$ cat config.mk
export PLATFORM = asap7
export DESIGN_NAME = jk_bank_driver_flat
export DESIGN_NICKNAME = d
export VERILOG_FILES = /design/src/rtl/jk_pkg.sv /design/src/rtl/jk_bank_driver_if.sv /design/src/rtl/jk_bank_driver.sv /design/src/flat_wrapper.sv
export SDC_FILE = /design/constraint.sdc
export NUM_CORES = 1
export LEC_CHECK = 0
export ABC_AREA = 1
export BUFFER_PORTS_ARGS = -buffer_cell BUFx2_ASAP7_75t_R
export CAP_MARGIN = 10
export CORE_MARGIN = 1.5
export CORE_UTILIZATION = 57
export CORNER = TC
export CTS_BUF_LIST = BUFx8_ASAP7_75t_R
export CTS_CLUSTER_SIZE = 14
export DETAILED_ROUTE_END_ITERATION = 6
export GPL_ROUTABILITY_DRIVEN = 1
export GPL_TIMING_DRIVEN = 0
export PLACE_DENSITY_LB_ADDON = 0.2
export SETUP_SLACK_MARGIN = 10.0
export SLEW_MARGIN = 20
export SYNTH_ARGS = -nofsm -noshare
export SYNTH_HDL_FRONTEND = slang
export SYNTH_SLANG_ARGS = --single-unit
export TNS_END_PERCENT = 20
$ cat constraint.sdc
# times in ps, capacitances in fF
create_clock -name i_clk -period 260 [get_ports i_clk]
set_clock_uncertainty 20 [all_clocks]
set_input_delay 13 -clock i_clk [delete_from_list [all_inputs] [get_ports i_clk]]
set_output_delay 13 -clock i_clk [all_outputs]
set_load 2 [all_outputs]
$ cat src/rtl/jk_pkg.sv
// Shared encodings and the per-bit excitation helper for the JK bank driver.
package jk_pkg;

    typedef enum logic [1:0] {
        IDLE  = 2'd0,
        DRIVE = 2'd1,
        CHECK = 2'd2
    } state_t;

    // {J,K} excitation codes
    localparam logic [1:0] JK_HOLD = 2'b00;
    localparam logic [1:0] JK_RST  = 2'b01;
    localparam logic [1:0] JK_SET  = 2'b10;
    localparam logic [1:0] JK_TOG  = 2'b11;

    // Set/reset excitation that moves a cell from q to target; hold when already there.
    function automatic logic [1:0] jk_excite(input logic target, input logic q);
        if (target == q)
            return JK_HOLD;
        else if (target)
            return JK_SET;
        else
            return JK_RST;
    endfunction

endpackage

$ cat src/rtl/jk_bank_driver_if.sv
// Request/response and cell-side signal bundle for the JK bank driver.
interface jk_bank_driver_if #(
    parameter int WIDTH = 4
);
    logic             req_valid;
    logic             req_ready;
    logic             req_mode;
    logic [WIDTH-1:0] req_data;
    logic [WIDTH-1:0] q_fb;
    logic [WIDTH-1:0] j_out;
    logic [WIDTH-1:0] k_out;
    logic             busy;
    logic             done;
    logic             err;
    logic [WIDTH-1:0] fail_bits;

    modport master (
        output req_valid, req_mode, req_data, q_fb,
        input  req_ready, j_out, k_out, busy, done, err, fail_bits
    );

    modport slave (
        input  req_valid, req_mode, req_data, q_fb,
        output req_ready, j_out, k_out, busy, done, err, fail_bits
    );
endinterface

$ cat src/rtl/jk_bank_driver.sv
// Drives J/K excitation into a bank of external JK cells, reads Q back,
// verifies against the expected vector and retries up to MAX_RETRY times.
module jk_bank_driver
    import jk_pkg::*;
#(
    parameter int WIDTH     = 4,
    parameter int MAX_RETRY = 2
) (
    input  logic            i_clk,
    input  logic            i_rst_n,
    jk_bank_driver_if.slave bus
);

    localparam logic [2:0] MAX_R = 3'(MAX_RETRY);

    state_t           r_state;
    state_t           w_next;
    logic             r_mode;
    logic             r_first;
    logic [WIDTH-1:0] r_data;
    logic [WIDTH-1:0] r_expected;
    logic [WIDTH-1:0] r_fail_bits;
    logic [2:0]       r_retry;
    logic             r_done;
    logic             r_err;

    logic             w_accept;
    logic             w_match;
    logic [WIDTH-1:0] w_j;
    logic [WIDTH-1:0] w_k;

    assign w_accept = bus.req_valid && (r_state == IDLE);
    assign w_match  = (bus.q_fb == r_expected);

    always_ff @(posedge i_clk or negedge i_rst_n) begin
        if (!i_rst_n)
            r_state <= IDLE;
        else
            r_state <= w_next;
    end

    always_comb begin
        w_next = r_state;
        case (r_state)
            IDLE:    if (w_accept) w_next = DRIVE;
            DRIVE:   w_next = CHECK;
            CHECK:   w_next = (w_match || (r_retry == MAX_R)) ? IDLE : DRIVE;
            default: w_next = IDLE;
        endcase
    end

    // First pass in toggle mode uses JK_TOG on the mask; every other pass,
    // including retries of a toggle request, steers each cell toward a known value.
    for (genvar gi = 0; gi < WIDTH; gi++) begin : g_bit
        logic [1:0] w_code;
        always_comb begin
            w_code = JK_HOLD;
            if (r_state == DRIVE) begin
                if (r_first && r_mode)
                    w_code = r_data[gi] ? JK_TOG : JK_HOLD;
                else
                    w_code = jk_excite(r_first ? r_data[gi] : r_expected[gi], bus.q_fb[gi]);
            end
        end
        assign w_j[gi] = w_code[1];
        assign w_k[gi] = w_code[0];
    end

    always_ff @(posedge i_clk or negedge i_rst_n) begin
        if (!i_rst_n) begin
            r_mode      <= 1'b0;
            r_first     <= 1'b0;
            r_data      <= '0;
            r_expected  <= '0;
            r_fail_bits <= '0;
            r_retry     <= '0;
            r_done      <= 1'b0;
            r_err       <= 1'b0;
        end else begin
            r_done <= 1'b0;
            r_err  <= 1'b0;
            case (r_state)
                IDLE: begin
                    if (w_accept) begin
                        r_mode      <= bus.req_mode;
                        r_data      <= bus.req_data;
                        r_first     <= 1'b1;
                        r_retry     <= '0;
                        r_fail_bits <= '0;
                    end
                end
                DRIVE: begin
                    if (r_first) begin
                        r_expected <= r_mode ? (bus.q_fb ^ r_data) : r_data;
                        r_first    <= 1'b0;
                    end
                end
                CHECK: begin
                    r_fail_bits <= bus.q_fb ^ r_expected;
                    if (w_match)
                        r_done <= 1'b1;
                    else if (r_retry < MAX_R)
                        r_retry <= r_retry + 3'd1;
                    else
                        r_err <= 1'b1;
                end
                default: ;
            endcase
        end
    end

    assign bus.req_ready = (r_state == IDLE);
    assign bus.busy      = (r_state != IDLE);
    assign bus.j_out     = w_j;
    assign bus.k_out     = w_k;
    assign bus.done      = r_done;
    assign bus.err       = r_err;
    assign bus.fail_bits = r_fail_bits;

endmodule

$ cat src/flat_wrapper.sv
// flat-port wrapper written by rule: the top's interface ports become plain ports
module jk_bank_driver_flat import jk_pkg::*;
#(
    parameter int WIDTH     = 4,
    parameter int MAX_RETRY = 2
)
  (i_clk, i_rst_n, bus_req_valid, bus_req_mode, bus_req_data, bus_q_fb, bus_req_ready, bus_j_out, bus_k_out, bus_busy, bus_done, bus_err, bus_fail_bits);
  jk_bank_driver_if #(.WIDTH(WIDTH)) bus_i ();
  input  logic i_clk;
  input  logic i_rst_n;
  input wire logic [$bits(bus_i.req_valid)-1:0] bus_req_valid;
  input wire logic [$bits(bus_i.req_mode)-1:0] bus_req_mode;
  input wire logic [$bits(bus_i.req_data)-1:0] bus_req_data;
  input wire logic [$bits(bus_i.q_fb)-1:0] bus_q_fb;
  output wire logic [$bits(bus_i.req_ready)-1:0] bus_req_ready;
  output wire logic [$bits(bus_i.j_out)-1:0] bus_j_out;
  output wire logic [$bits(bus_i.k_out)-1:0] bus_k_out;
  output wire logic [$bits(bus_i.busy)-1:0] bus_busy;
  output wire logic [$bits(bus_i.done)-1:0] bus_done;
  output wire logic [$bits(bus_i.err)-1:0] bus_err;
  output wire logic [$bits(bus_i.fail_bits)-1:0] bus_fail_bits;
  assign bus_i.req_valid = bus_req_valid;
  assign bus_i.req_mode = bus_req_mode;
  assign bus_i.req_data = bus_req_data;
  assign bus_i.q_fb = bus_q_fb;
  assign bus_req_ready = bus_i.req_ready;
  assign bus_j_out = bus_i.j_out;
  assign bus_k_out = bus_i.k_out;
  assign bus_busy = bus_i.busy;
  assign bus_done = bus_i.done;
  assign bus_err = bus_i.err;
  assign bus_fail_bits = bus_i.fail_bits;
  jk_bank_driver #(.WIDTH(WIDTH), .MAX_RETRY(MAX_RETRY)) u_core (.i_clk(i_clk), .i_rst_n(i_rst_n), .bus(bus_i));
endmodule
Word level (Yosys, flattened, before mapping)
Cells that the tools add are included.
{"block": "word_totals", "register_bits": 21, "elab_cells": 77, "output_inout_bits": 16}
{"block": "op_classes", "muxes": 41, "n_eq_ne": 11, "order_cmp": 1, "n_reduce_logical": 12, "n_bitwise": 2, "add_sub_neg": 1}
{"operator": "2-bit 2-to-1 mux", "count": 21}
{"operator": "1-bit 2-to-1 mux", "count": 11}
{"operator": "3-bit 2-to-1 mux", "count": 3}
{"operator": "4-bit 2-to-1 mux", "count": 2}
{"operator": "4-bit one-hot mux with 2 select lines", "count": 1}
{"operator": "2-bit AND reduction", "count": 4}
{"operator": "4-bit bitwise XOR", "count": 2}
{"operator": "2-bit one-hot mux with 3 select lines", "count": 1}
{"operator": "3-bit one-hot mux with 2 select lines", "count": 1}
{"operator": "2-bit nonzero test", "count": 3}
{"operator": "1-bit == test", "count": 4}
{"operator": "4-bit == test", "count": 1}
{"operator": "2-bit by 1-bit inequality test with 1-bit output (second input constant)", "count": 2}
{"operator": "4-bit AND reduction", "count": 1}
{"operator": "3-bit by 1-bit adder with 3-bit output (second input constant)", "count": 1}
{"operator": "3-bit by 2-bit == test with 1-bit output (second input constant)", "count": 1}
{"operator": "3-bit by 2-bit < comparator with 1-bit output (second input constant)", "count": 1}
{"operator": "2-bit by 1-bit == test with 1-bit output (second input constant)", "count": 1}
{"operator": "2-bit == test (second input constant)", "count": 1}
{"operator": "1-bit logical AND", "count": 2}
{"operator": "2-bit zero test", "count": 1}
{"operator": "2-bit inequality test (second input constant)", "count": 1}
{"operator": "1-bit one-hot mux with 2 select lines", "count": 1}
{"operator": "1-bit logical OR", "count": 1}

Longest topological paths before layout
Gate-level depths: netlist of run 1.
{"block": "depth", "word_depth": 5, "depth_mapped": 7, "depth_no_buf": 7}

Least setup slack after synthesis of run 1
Ideal clock, no wire load.
{"block": "synth_path", "path_type": "register -> register", "startpoint": "reg u_core.r_state[1]", "endpoint": "reg u_core.r_retry[1]", "synth_period_minus_slack_ps": 252.8, "slack_ps": 7.2, "t_arrival_ps": 210.4, "required_time_ps": 217.5, "path_stages_with_launch": 8, "cell_sequence": "DFFASRHQNx1 -> INVx3 -> OA21x2 -> BUFx6f -> OAI21x1 -> AOI21x1 -> NAND2x1 -> NAND2x1"}
{"block": "synth_between", "elab_chain_len": 4, "elab_cells_between_ends": 9}
{"element": "start, declared", "line_no": "jk_bank_driver.sv:16", "source": "state_t r_state;"}
{"element": "start signal, assigned", "line_no": "jk_bank_driver.sv:39", "source": "r_state <= w_next;"}
{"element": "2-bit zero test", "line_no": "jk_bank_driver.sv:32, jk_bank_driver.sv:82"}
{"element": "1-bit logical AND", "line_no": "jk_bank_driver.sv:32", "source": "assign w_accept = bus.req_valid && (r_state == IDLE);"}
{"element": "2-bit by 1-bit inequality test with 1-bit output (no source line)"}
{"element": "4-bit AND reduction (no source line)"}
{"element": "end signal, assigned", "line_no": "jk_bank_driver.sv:103", "source": "r_retry <= r_retry + 3'd1;"}
{"element": "end, declared", "line_no": "jk_bank_driver.sv:23", "source": "logic [2:0] r_retry;"}
Several ways; a longest one is shown, not always the timed one.
A chain may end at the register's enable or synchronous reset.

Worst setup path after layout of run 1
{"block": "layout_path", "startpoint": "reg u_core.r_first", "endpoint": "out bus_j_out[3]"}
{"block": "layout_between", "elab_chain_len": 5, "elab_cells_between_ends": 7}
{"element": "start, declared", "line_no": "jk_bank_driver.sv:19", "source": "logic r_first;"}
{"element": "start signal, assigned", "line_no": "jk_bank_driver.sv:72", "source": "r_first <= 1'b0;"}
{"element": "start signal, assigned", "line_no": "jk_bank_driver.sv:87", "source": "r_first <= 1'b1;"}
{"element": "start signal, assigned", "line_no": "jk_bank_driver.sv:95", "source": "r_first <= 1'b0;"}
{"element": "1-bit 2-to-1 mux", "line_no": "jk_bank_driver.sv:62", "source": "w_code = jk_excite(r_first ? r_data[gi] : r_expected[gi], bus.q_fb[gi]);"}
{"element": "2-bit 2-to-1 mux or 1-bit == test (tied branches)", "line_no": "jk_pkg.sv:20, jk_pkg.sv:18"}
{"element": "2-bit 2-to-1 mux", "line_no": "jk_pkg.sv:18", "source": "if (target == q)"}
{"element": "2-bit 2-to-1 mux *", "line_no": "jk_bank_driver.sv:59", "source": "if (r_first && r_mode)"}
{"element": "2-bit 2-to-1 mux *", "line_no": "jk_bank_driver.sv:58", "source": "if (r_state == DRIVE) begin"}
{"element": "end, declared", "line_no": "flat_wrapper.sv:16", "source": "output wire logic [$bits(bus_i.j_out)-1:0] bus_j_out;"}
Mark *: on every way between the ends. The rest lies on a longest branch, timed or not.

==> results of run 1 <==
## tightest hold or removal path, delay by kind of cell
kind / cells / cell delay (ps)
AO/OA/AOI/OAI: 1 / 19
buffers and inverters: 3 / 49
## report_power, final
part,switching (mW),internal (mW)
combinational,0.197,0.171
clock,0.0297,0.0400
sequential,0.0463,0.139
total,0.273,0.350
## cells in the final DEF, fill, tap and decap left out, types with 4 or more instances in the layout
master and n:
XOR2x2 8, OR3x1 4, NOR2x1 15, NAND2x1 18, AOI21x1 11, INVx1 15, OAI22x1 4, AO21x1 13
OAI21x1 4, BUFx3 8, OA21x2 7, AND2x2 4, DFFASRHQNx1 21, BUFx2 42, TIEHIx1 21
## logic make-up after synthesis
group	Yosys count	synth area share
buffers and inverters	24	0.0716
other	1	0.00226
xor gates and xnor gates	8	0.0663
and+or+nand+nor	49	0.232
DFF	21	0.411
AOI/OAI and AO/OA	39	0.216
## metrics by stage
step | area (um2) | instances | utilization | setup slack, ps
6_report | 26.0 | 257 | 0.793 | -15.6
4_1_cts | 26.0 | 257 | 0.793 | -15.0
3_3_place_gp | 23.4 | 231 | 0.715 | -1.96
5_1_grt | 26.0 | 257 | 0.793 | -23.7
3_5_place_dp | 23.4 | 231 | 0.715 | -4.43
2_1_floorplan | 20.2 | 162 | - | 8.56
## per-layer routing
metal	vias up	track usage
M7	-	0
M6	0	0
M5	0	0.0223
M4	16	0.0216
M3	66	0.132
M2	761	0.125
M1	577	-
## layout make-up
cell class	instances	area (um2)
Fill cell	158	6.79
Buffer	4	0.452
Tap cell	42	1.22
Inverter	20	1.02
Clock buffer	3	0.525
Sequential cell	21	7.96
Timing Repair Buffer	49	3.75
Multi-Input combinational cell	96	10.1
Tie cell	21	0.919
Clock inverter	1	0.0437
## state kept, by name (all words and copies together), names as in the netlist
name	flops
u_core.r_data	4
u_core.r_retry	3
u_core.r_first	1
u_core.r_mode	1
u_core.bus.done	1
u_core.bus.err	1
u_core.r_expected	4
u_core.r_state	2
u_core.bus.fail_bits	4
## path summary, 6_finish.rpt
path                            cells after the start                                start                             endpoint
worst max register to register                      7        u_core.r_state[1]$_DFFE_PN0P_        u_core.r_retry[0]$_DFFE_PN0P_
max in group asynchronous                           4                              i_rst_n     u_core.r_expected[3]$_DFFE_PN0P_
worst min-delay path                                4                      bus_req_data[0]         u_core.r_data[0]$_DFFE_PN0P_
worst min register to register                      1  u_core.bus.fail_bits[3]$_DFFE_PN0P_  u_core.bus.fail_bits[3]$_DFFE_PN0P_
worst max-delay path                                6           u_core.r_first$_DFFE_PN0P_                         bus_j_out[3]
min in group asynchronous                           4                              i_rst_n  u_core.bus.fail_bits[1]$_DFFE_PN0P_
## what timing repair did
action | in CTS | in global routing
pin swaps | 4 | 3
endpoints found under the hold margin | 31 | 0
gates cloned | 0 | 0
hold buffers | 18 | 0
setup endpoints to repair | 10 | 11
setup buffers | 4 | 0
resized for setup | 12 | 0
==> impl_results.md, run 1 <==
- Tot Pwr: slightly above 0.6 mW
- Vias in the first global route: 1398
- Worst EP required: 227 ps
- Status: finished, violations left
- Die height: 8.83 um
- Worst slew pin tran: 93.4 ps
- Clock root cell: BUFx8
- H-tree depth: 1
- Critical path's top delay family: buffers and inverters
- RSZ-0062 raised after global routing: yes
- Crit path launch type: flop
- Antenna cells: 0
- Slew Limit Fails: 0
- Number of synthesized register bits: 21
- Hold WS: ~1.4 ps
- Gr ovfl total: 0
- Latest clock arrival within the worst-skew pair: 46 ps
- Share of cells above drive strength 1: 0.391
- Critical path buffer and inverter count: 3
- Worst R2R Setup Slack: 1 ps
- Post-synthesis sequential area ratio: 0.411
- Failing checks: setup timing
- First-pass GRT wire length: around 620 um
- DR WL M4: 28 um
- Hold/Removal Path Class: in2reg
- WL M2: 135 um
- Min cycle time layout: 276 ps
- ANT nets after route: 0
- Critical Setup Path Class: reg2out
- Leakage: approximately 18 nW
- YS warnings: 1
- Routed length per instance: 1.43 um
- Ys flop type: DFFASRHQNx1
- Final net count: 228
- Clock buffer depth: 2
- Maximum VDD drop: 15.0 mV
- # IOs: 28
- Clock transition at the registers of the reported paths: 16 ps
- Top cells by count, synth: DFFASRHQNx1 (21), NAND2x1 (18), NOR2x1 (17)
- DRC Markers: 0
- Setup_tns: -100 ps
- Worst relative slew slack: 0.708
- Via count: 1420
- Vias per std cell: approximately 5.5
- Max Cap Viol: 0
- DRT iter0 DRCs: 18
- CTS tree: built
- Fin crit share: 1.06
- Detailed Route WL: roughly 370 um
- Setup Viol. Count Final: 8
- Slowest cell on the critical path: DFFASRHQNx1
- Post-route worst setup slack: -15.6 ps
- Final HPWL DP: 281 um
- Critical-path maximum fanout: 8
- Worst endpoint data arrival time: 243 ps
- Area share of the largest cell type after synthesis: 0.411
- Avg Cell Area, Syn: 0.136 um2
- TritonCTS buffer count: 3
- Critical path's largest stage delay: a little under 60 ps
- Synth top area cells: DFFASRHQNx1 (41%), NAND2x1 (8.1%), NOR2x1 (7.7%)
- Area leader, netlist: DFFASRHQNx1
- Max Fclk: ~3.6 GHz
- GPL Wtd Cong: 0.489
- Die area: 77.9 um2
- Crit path cell chain: BUFx6f > INVx2 > OA21x2 > OR3x1 > AOI21x1 > BUFx3
- Critical Path End Type: output pin
- Syn Inst Count: 142
- PwrDens: 24000 nW/um2
- Final Hold Viols: 0
- Clock sinks: 21
- Top sig layer: M5
- Die Span X: 8.83 um
- Most common cell in the netlist: DFFASRHQNx1
- Post-Syn Area: a little under 20 um2
- Post-synth ARST share: 1.00
- Synth cell types: 21
- Core Rows: 21
- DR pass1 iterations: 2
- Core Box Area: 32.8 um2
- WL M3: 189 um
- Largest net degree at the start of global routing: 22
- IO buf count: 27
- Synth-to-Final Area Change: 34.2%
- Starting Density: 0.591
- Global Route Usage Sum: 0.0621
Power figures use the tool's default switching activity.
==> run 2: changes to the inputs <==
- GPL_TIMING_DRIVEN: 0 -> default
- SETUP_SLACK_MARGIN: 10.0 -> 30.0
==> run 2 against run 1 <==
  * The run still ends with setup timing unresolved
  * Sequential power hardly changed
  * Setup slack worse by 2.2 ps
  * Sequential share of layout area hardly changed
  * Wire length is 1.4% lower
  * Global-route usage is 0.16 points lower
  * Utilization is 0.089 points lower
  * Register-to-register slack better by 7 ps
  * First-iteration DRC count is 11% lower
  * Flip-flop and latch count stayed put
  * Via count is 0.14% lower
  * Critical path depth is 1 higher
  * Combinational power hardly changed
  * Critical endpoint unchanged
==> impl_results.md, run 2 (synthesis gave the netlist of run 1 again) <==
- # IOs: 28 (unchanged)
- Global Route Usage Sum: 0.0605 (was 0.0621)
- WL M3: 184 um (was 189 um)
- Fillers: 157 (was 158)
- Final Hold Viols: 0 (unchanged)
- Comb power frac: 0.588 (was 0.591)
- TritonCTS buffer count: 3 (unchanged)
- Die area: 77.9 um2 (unchanged)
- Starting Density: 0.591 (unchanged)
- Status: finished, violations left (unchanged)
- Critical Setup Path Class: reg2out (unchanged)
- Die height: 8.83 um (unchanged)
- Core Rows: 21 (unchanged)
- Latest clock arrival within the worst-skew pair: 45 ps (was 46 ps)
- Setup WS pre-CTS: 8.43 ps (was -4.43 ps)
- Reg power frac: 0.297 (about the same)
- Antenna cells: 0 (unchanged)
- Worst EP required: 227 ps (about the same)
- Leakage: 17.8 nW (was 17.9 nW)
- CTS tree: built (unchanged)
- Critical-path maximum fanout: 5 (was 8)
- Crit. Startpoint: u_core.r_first$_DFFE_PN0P_ (unchanged)
- Clock buffer depth: 2 (unchanged)
- Max Fclk: 3.60 GHz (was 3.63 GHz)
- Worst slew pin tran: 91.8 ps (was 93.4 ps)
- FF-to-FF Start: u_core.r_state[1]$_DFFE_PN0P_ (unchanged)
- Switching part of the total: 0.441 (was 0.438)
- Core Box Area: 32.8 um2 (unchanged)
- Via count: 1418 (was 1420)
- Worst relative slew slack: 0.713 (was 0.708)
- ANT nets after route: 0 (unchanged)
- Hold Path Depth: 4 (unchanged)
- Cell count of the worst reg-to-reg path: 6 (was 7)
- Gr ovfl total: 0 (unchanged)
- Worst endpoint data arrival time: 245 ps (was 243 ps)
- Commonest non-fill, non-tap cell in the layout: BUFx2 (unchanged)
- IO buf count: 27 (unchanged)
- Max Cap Viol: 0 (unchanged)
- Share of cells above drive strength 1: 0.409 (was 0.391)
- Die Span X: 8.83 um (unchanged)
- Largest net degree at the start of global routing: 22 (unchanged)
- Crit path launch type: flop (unchanged)
- GPL Wtd Cong: 0.497 (was 0.489)
- Maximum VDD drop: 15.1 mV (was 15.0 mV)
- Routed length per instance: 1.41 um (was 1.43 um)
- DR WL M4: 33 um (was 28 um)
- Slew Limit Fails: 0 (unchanged)
- Min cycle time layout: 278 ps (was 276 ps)
- DRT iter0 DRCs: 16 (was 18)
- RSZ-0062 raised after global routing: yes (unchanged)
- Vias per std cell: 5.52 (was 5.53)
- Clock sinks: 21 (unchanged)
- Crit path cell chain: BUFx6f > NOR2x2 > INVx1 > OA21x2 > OR3x1 > AOI21x1 > BUFx3 (was BUFx6f > INVx2 > OA21x2 > OR3x1 > AOI21x1 > BUFx3)
- PwrDens: 24000 nW/um2 (about the same)
- DR pass1 iterations: 4 (was 2)
- Fin crit share: 1.07 (was 1.06)
- Synth-to-Final Area Change: 34.1% (was 34.2%)
- Final HPWL DP: 281 um (about the same)
- Clock Power Share: 0.114 (was 0.112)
- Reg2reg end: u_core.r_retry[1]$_DFFE_PN0P_ (was u_core.r_retry[0]$_DFFE_PN0P_)
- Worst R2R Setup Slack: 9 ps (was 1 ps)
- H-tree depth: 1 (unchanged)
- Failing checks: setup timing (unchanged)
- Vias in the first global route: 1339 (was 1398)
- Cell Int Power: 0.348 mW (was 0.350 mW)
- Hold WS: 1.66 ps (was 1.41 ps)
- WL M2: 133 um (was 135 um)
- Clock transition at the registers of the reported paths: 16 ps (about the same)
- Critical Path End Type: output pin (unchanged)
- Worst Setup EP: bus_j_out[3] (unchanged)
- Hold/Removal Path Class: in2reg (unchanged)
- Switch Pwr: 0.275 mW (was 0.273 mW)
- Top sig layer: M5 (unchanged)
- DRC Markers: 0 (unchanged)
- Clock root cell: BUFx8 (unchanged)
- Critical path's largest stage delay: 66 ps (was 60 ps)
- Detailed Route WL: 363 um (was 368 um)
- First-pass GRT wire length: 616 um (was 624 um)
- Commonest non-fill, non-tap cells in the layout: BUFx2 (42), DFFASRHQNx1 (21), TIEHIx1 (21), NAND2x1 (18), NOR2x1 (14) (was BUFx2 (42), DFFASRHQNx1 (21), TIEHIx1 (21), NAND2x1 (18))
- Post-route worst setup slack: -17.9 ps (was -15.6 ps)
- Slowest cell on the critical path: DFFASRHQNx1 (unchanged)
- Final net count: 228 (unchanged)
- Setup Viol. Count Final: 8 (unchanged)
## run 2: changes by cell type in the layout (fill, tap and decap cells not counted), moves of 2 or more
cell	previous run	this run
BUFx3	8	10
BUFx6f	3	1
INVx1	15	13
INVx2	3	5
## run 2: worst min-delay path by stage
stage | start | end | slack, ps
final | bus_req_data[0] | u_core.r_data[0]$_DFFE_PN0P_ | 2
after global routing | bus_req_data[0] | u_core.r_data[0]$_DFFE_PN0P_ | 1
after detailed placement | i_rst_n | u_core.bus.fail_bits[0]$_DFFE_PN0P_ | 10
after floorplan | i_rst_n | u_core.bus.done$_DFF_PN0_ | -28
after global placement | i_rst_n | u_core.bus.fail_bits[0]$_DFFE_PN0P_ | 10
after CTS | bus_req_data[0] | u_core.r_data[0]$_DFFE_PN0P_ | 2
## run 2: timing repair
item                       4_1_cts  5_1_grt
setup endpoints to repair       21       17
setup buffers                    2        0
gates resized for setup         11        1
pin swaps                        6        5
hold endpoints to repair        31        0
cloned                           1        0
hold buffers                    18        0
## run 2: per-layer routing
| layer | track usage | up-vias |
|---|---|---|
| M6 | 0 | 0 |
| M4 | 0.0222 | 15 |
| M2 | 0.133 | 758 |
| M5 | 0.0185 | 0 |
| M3 | 0.122 | 68 |
| M1 | - | 577 |
| M7 | 0 | - |
## run 2: cell type report
class | count | area [um2] | share of cell area
clock buffers | 3 | 0.525 | 0.0202
clock inverters | 1 | 0.0583 | 0.00225
inverters | 20 | 1.02 | 0.0393
multi-input cells | 96 | 10.1 | 0.391
flip-flops and latches | 21 | 7.96 | 0.307
well taps | 42 | 1.22 | 0.0472
tie cells | 21 | 0.919 | 0.0354
repair buffers | 53 | 4.08 | 0.157
## run 2: critical path: cells and delay by family, from the launching register on
| kind | cells | cell delay [ps] |
|---|---|---|
| AO/OA/AOI/OAI | 2 | 32 |
| AND/OR/NAND/NOR | 2 | 42 |
| buffers and inverters | 3 | 59 |
| flip-flops | 1 | 66 |
## run 2: power by group through the flow
| stage | Clock [mW] | Sequential (mW) | Combinational (mW) |
|---|---|---|---|
| after floorplan | 0 | 0.181 | 0.282 |
| after global placement | 0 | 0.183 | 0.336 |
| after detailed placement | 0 | 0.184 | 0.341 |
| after CTS | 0.0718 | 0.185 | 0.367 |
| after global routing | 0.0751 | 0.188 | 0.383 |
| final | 0.0714 | 0.185 | 0.367 |
## run 2: per-stage QoR
stage          TNS [ps]  power [mW]  std cells  utilization  cell area, um2
5_1_grt            -166       0.647        257        0.792            25.9
3_3_place_gp          0       0.519        232        0.716            23.5
6_report           -107       0.623        257        0.792            25.9
2_1_floorplan         0       0.463        162            -            20.2
3_5_place_dp          0       0.525        232        0.716            23.5
4_1_cts            -100       0.624        257        0.791            25.9
==> run 3: changes to the inputs <==
- SLEW_MARGIN: 20 -> default
- TNS_END_PERCENT: 20 -> 50
==> run 3 against run 2 <==
  * The run still ends with setup timing unresolved
  * Die area is the same
  * Cell count increased by 4.7%
  * Combinational power grew 16%
  * Critical path type unchanged
==> impl_results.md, run 3 (synthesis gave the netlist of run 1 again) <==
- Tot Pwr: 0.680 mW (was 0.623 mW)
- Critical path's top delay family: flip-flops (unchanged)
- Slowest cell on the critical path: DFFASRHQNx1 (unchanged)
- ANT nets after route: 0 (unchanged)
- Slew Limit Fails: 0 (unchanged)
- Share of cells above drive strength 1: 0.454 (was 0.409)
- Gr ovfl total: 0 (unchanged)
- Routed length per instance: 1.55 um (was 1.41 um)
- First-pass GRT wire length: 658 um (was 616 um)
- Status: finished, violations left (unchanged)
- Min cycle time layout: 280 ps (was 278 ps)
- Detailed Route WL: 418 um (was 363 um)
- DRC Markers: 0 (unchanged)
- Setup Viol. Count Final: 8 (unchanged)
- Commonest non-fill, non-tap cell in the layout: BUFx2 (unchanged)
- Largest net degree at the start of global routing: 22 (unchanged)
- Final net count: 240 (was 228)
- Reg area: 7.96 um2 (unchanged)
- Worst relative slew slack: 0.713 (about the same)
- # IOs: 28 (unchanged)
- Clock buffer depth: 2 (unchanged)
- Maximum VDD drop: 17.0 mV (was 15.1 mV)
- Clock sinks: 21 (unchanged)
- Vias in the first global route: 1431 (was 1339)
- Crit path launch type: flop (unchanged)
- Die height: 8.83 um (unchanged)
- Critical Setup Path Class: reg2out (unchanged)
- Antenna cells: 0 (unchanged)
- Clock root cell: BUFx8 (unchanged)
- Post-route cell area: 27.3 um2 (was 25.9 um2)
- Setup_tns: -105 ps (was -107 ps)
- Cell Area, Placed: 23.5 um2 (unchanged)
- Fillers: 140 (was 157)
- GPL Wtd Cong: 0.497 (unchanged)
- Critical path buffer and inverter count: 3 (unchanged)
- Clock transition at the registers of the reported paths: 16 ps (about the same)
- WL M2: 144 um (was 133 um)
- Global Route Usage Sum: 0.0651 (was 0.0605)
- Max Fclk: 3.57 GHz (was 3.60 GHz)
- Synth-to-Final Area Change: 41.2% (was 34.1%)
- Core Box Area: 32.8 um2 (unchanged)
- Placed Cells incl. Taps: 232 (unchanged)
- Max Cap Viol: 0 (unchanged)
- Commonest non-fill, non-tap cells in the layout: BUFx2 (38), BUFx3 (24), DFFASRHQNx1 (21), TIEHIx1 (21), NAND2x1 (16) (was BUFx2 (42), DFFASRHQNx1 (21), TIEHIx1 (21), NAND2x1 (18), NOR2x1 (14))
- Via count: 1542 (was 1418)
- Setup WS pre-CTS: 8.43 ps (unchanged)
- Post-route worst setup slack: -20.5 ps (was -17.9 ps)
- Failing checks: setup timing (unchanged)
- DR pass1 iterations: 2 (was 4)
- Starting Density: 0.591 (unchanged)
- DRT iter0 DRCs: 5 (was 16)
- Layout Cells excl Fill: 269 (was 257)
- RSZ-0062 raised after global routing: yes (unchanged)
- Fin crit share: 1.08 (was 1.07)
- Hold/Removal Path Class: in2reg (unchanged)
- Critical path's largest stage delay: 66 ps (about the same)
- Crit path cell chain: BUFx6f > NOR2x2 > INVx1 > OA21x2 > OR3x1 > AOI21x1 > BUFx3 (unchanged)
- Worst slew pin tran: 91.7 ps (was 91.8 ps)
- Leakage: 19.9 nW (was 17.8 nW)
- Core Rows: 21 (unchanged)
- Hold WS: 1.32 ps (was 1.66 ps)
- H-tree depth: 1 (unchanged)
- DR WL M4: 45 um (was 33 um)
- Critical Path End Type: output pin (unchanged)
- Worst endpoint data arrival time: 247 ps (was 245 ps)
- Final HPWL DP: 281 um (unchanged)
- Latest clock arrival within the worst-skew pair: 45 ps (about the same)
- Worst EP required: 227 ps (about the same)
- CTS tree: built (unchanged)
- Vias per std cell: 5.73 (was 5.52)
- Finished Core Util: 0.834 (was 0.792)
- WL M3: 215 um (was 184 um)
- Die Span X: 8.83 um (unchanged)
- Die area: 77.9 um2 (unchanged)
- PwrDens: 24900 nW/um2 (was 24000 nW/um2)
- TritonCTS buffer count: 3 (unchanged)
- Final Hold Viols: 0 (unchanged)
- Area of the multi-input gates: 10.3 um2 (was 10.1 um2)
- Critical-path maximum fanout: 5 (unchanged)
- IO buf count: 27 (unchanged)
run 3: cell count changes in the layout (fill, tap and decap cells not counted), sizes merged:
cell,previous run,this run
BUF,56,68
run 3: final cells by class:
class | count | share of cell area
clock buffer | 3 | 0.0192
clock inverter | 1 | 0.00213
tap | 42 | 0.0448
timing repair buffer | 65 | 0.194
tie | 21 | 0.0336
inverter | 20 | 0.0384
multi-input combinational | 96 | 0.376
sequential | 21 | 0.291
run 3: where the power goes:
part,internal (mW),switching [mW]
Combinational,0.206,0.219
Clock,0.0403,0.0313
Sequential,0.139,0.0440
run 3: final timing paths:
| path | endpoint | depth (start not counted) | slack, ps | startpoint |
|---|---|---|---|---|
| max in group asynchronous | u_core.r_expected[0]$_DFFE_PN0P_ | 4 | 191 | i_rst_n |
| min reg2reg | u_core.bus.fail_bits[1]$_DFFE_PN0P_ | 1 | 35 | u_core.bus.fail_bits[1]$_DFFE_PN0P_ |
| min in group asynchronous | u_core.r_expected[1]$_DFFE_PN0P_ | 4 | 4 | i_rst_n |
| max reg2reg | u_core.r_retry[1]$_DFFE_PN0P_ | 7 | 21 | u_core.r_state[1]$_DFFE_PN0P_ |
| max | bus_j_out[3] | 7 | -20 | u_core.r_first$_DFFE_PN0P_ |
| min | u_core.r_data[0]$_DFFE_PN0P_ | 4 | 1 | bus_req_data[0] |
run 3: routing by layer:
metal	up-vias	track usage	part of all wire
M7	-	0	0
M6	0	0	0
M5	0	0.0185	0.029
M4	19	0.0206	0.11
M3	102	0.137	0.51
M2	820	0.140	0.34
M1	601	-	-
run 3: worst reg2reg max path: cells and delay by family, from the launching register on:
family / cells / stage delay, ps
buf+inv: 3 / 68
simple gates: 2 / 32
flops: 1 / 69
compound gates: 2 / 33
run 3: timing repair:
| item | CTS | global route |
|---|---|---|
| pin swaps | 9 | 6 |
| gates resized for setup | 16 | 8 |
| hold buffers | 18 | 0 |
| setup buffers | 10 | 4 |
| hold endpoints to repair | 31 | 0 |
| cloned | 1 | 0 |
| setup endpoints to repair | 21 | 27 |
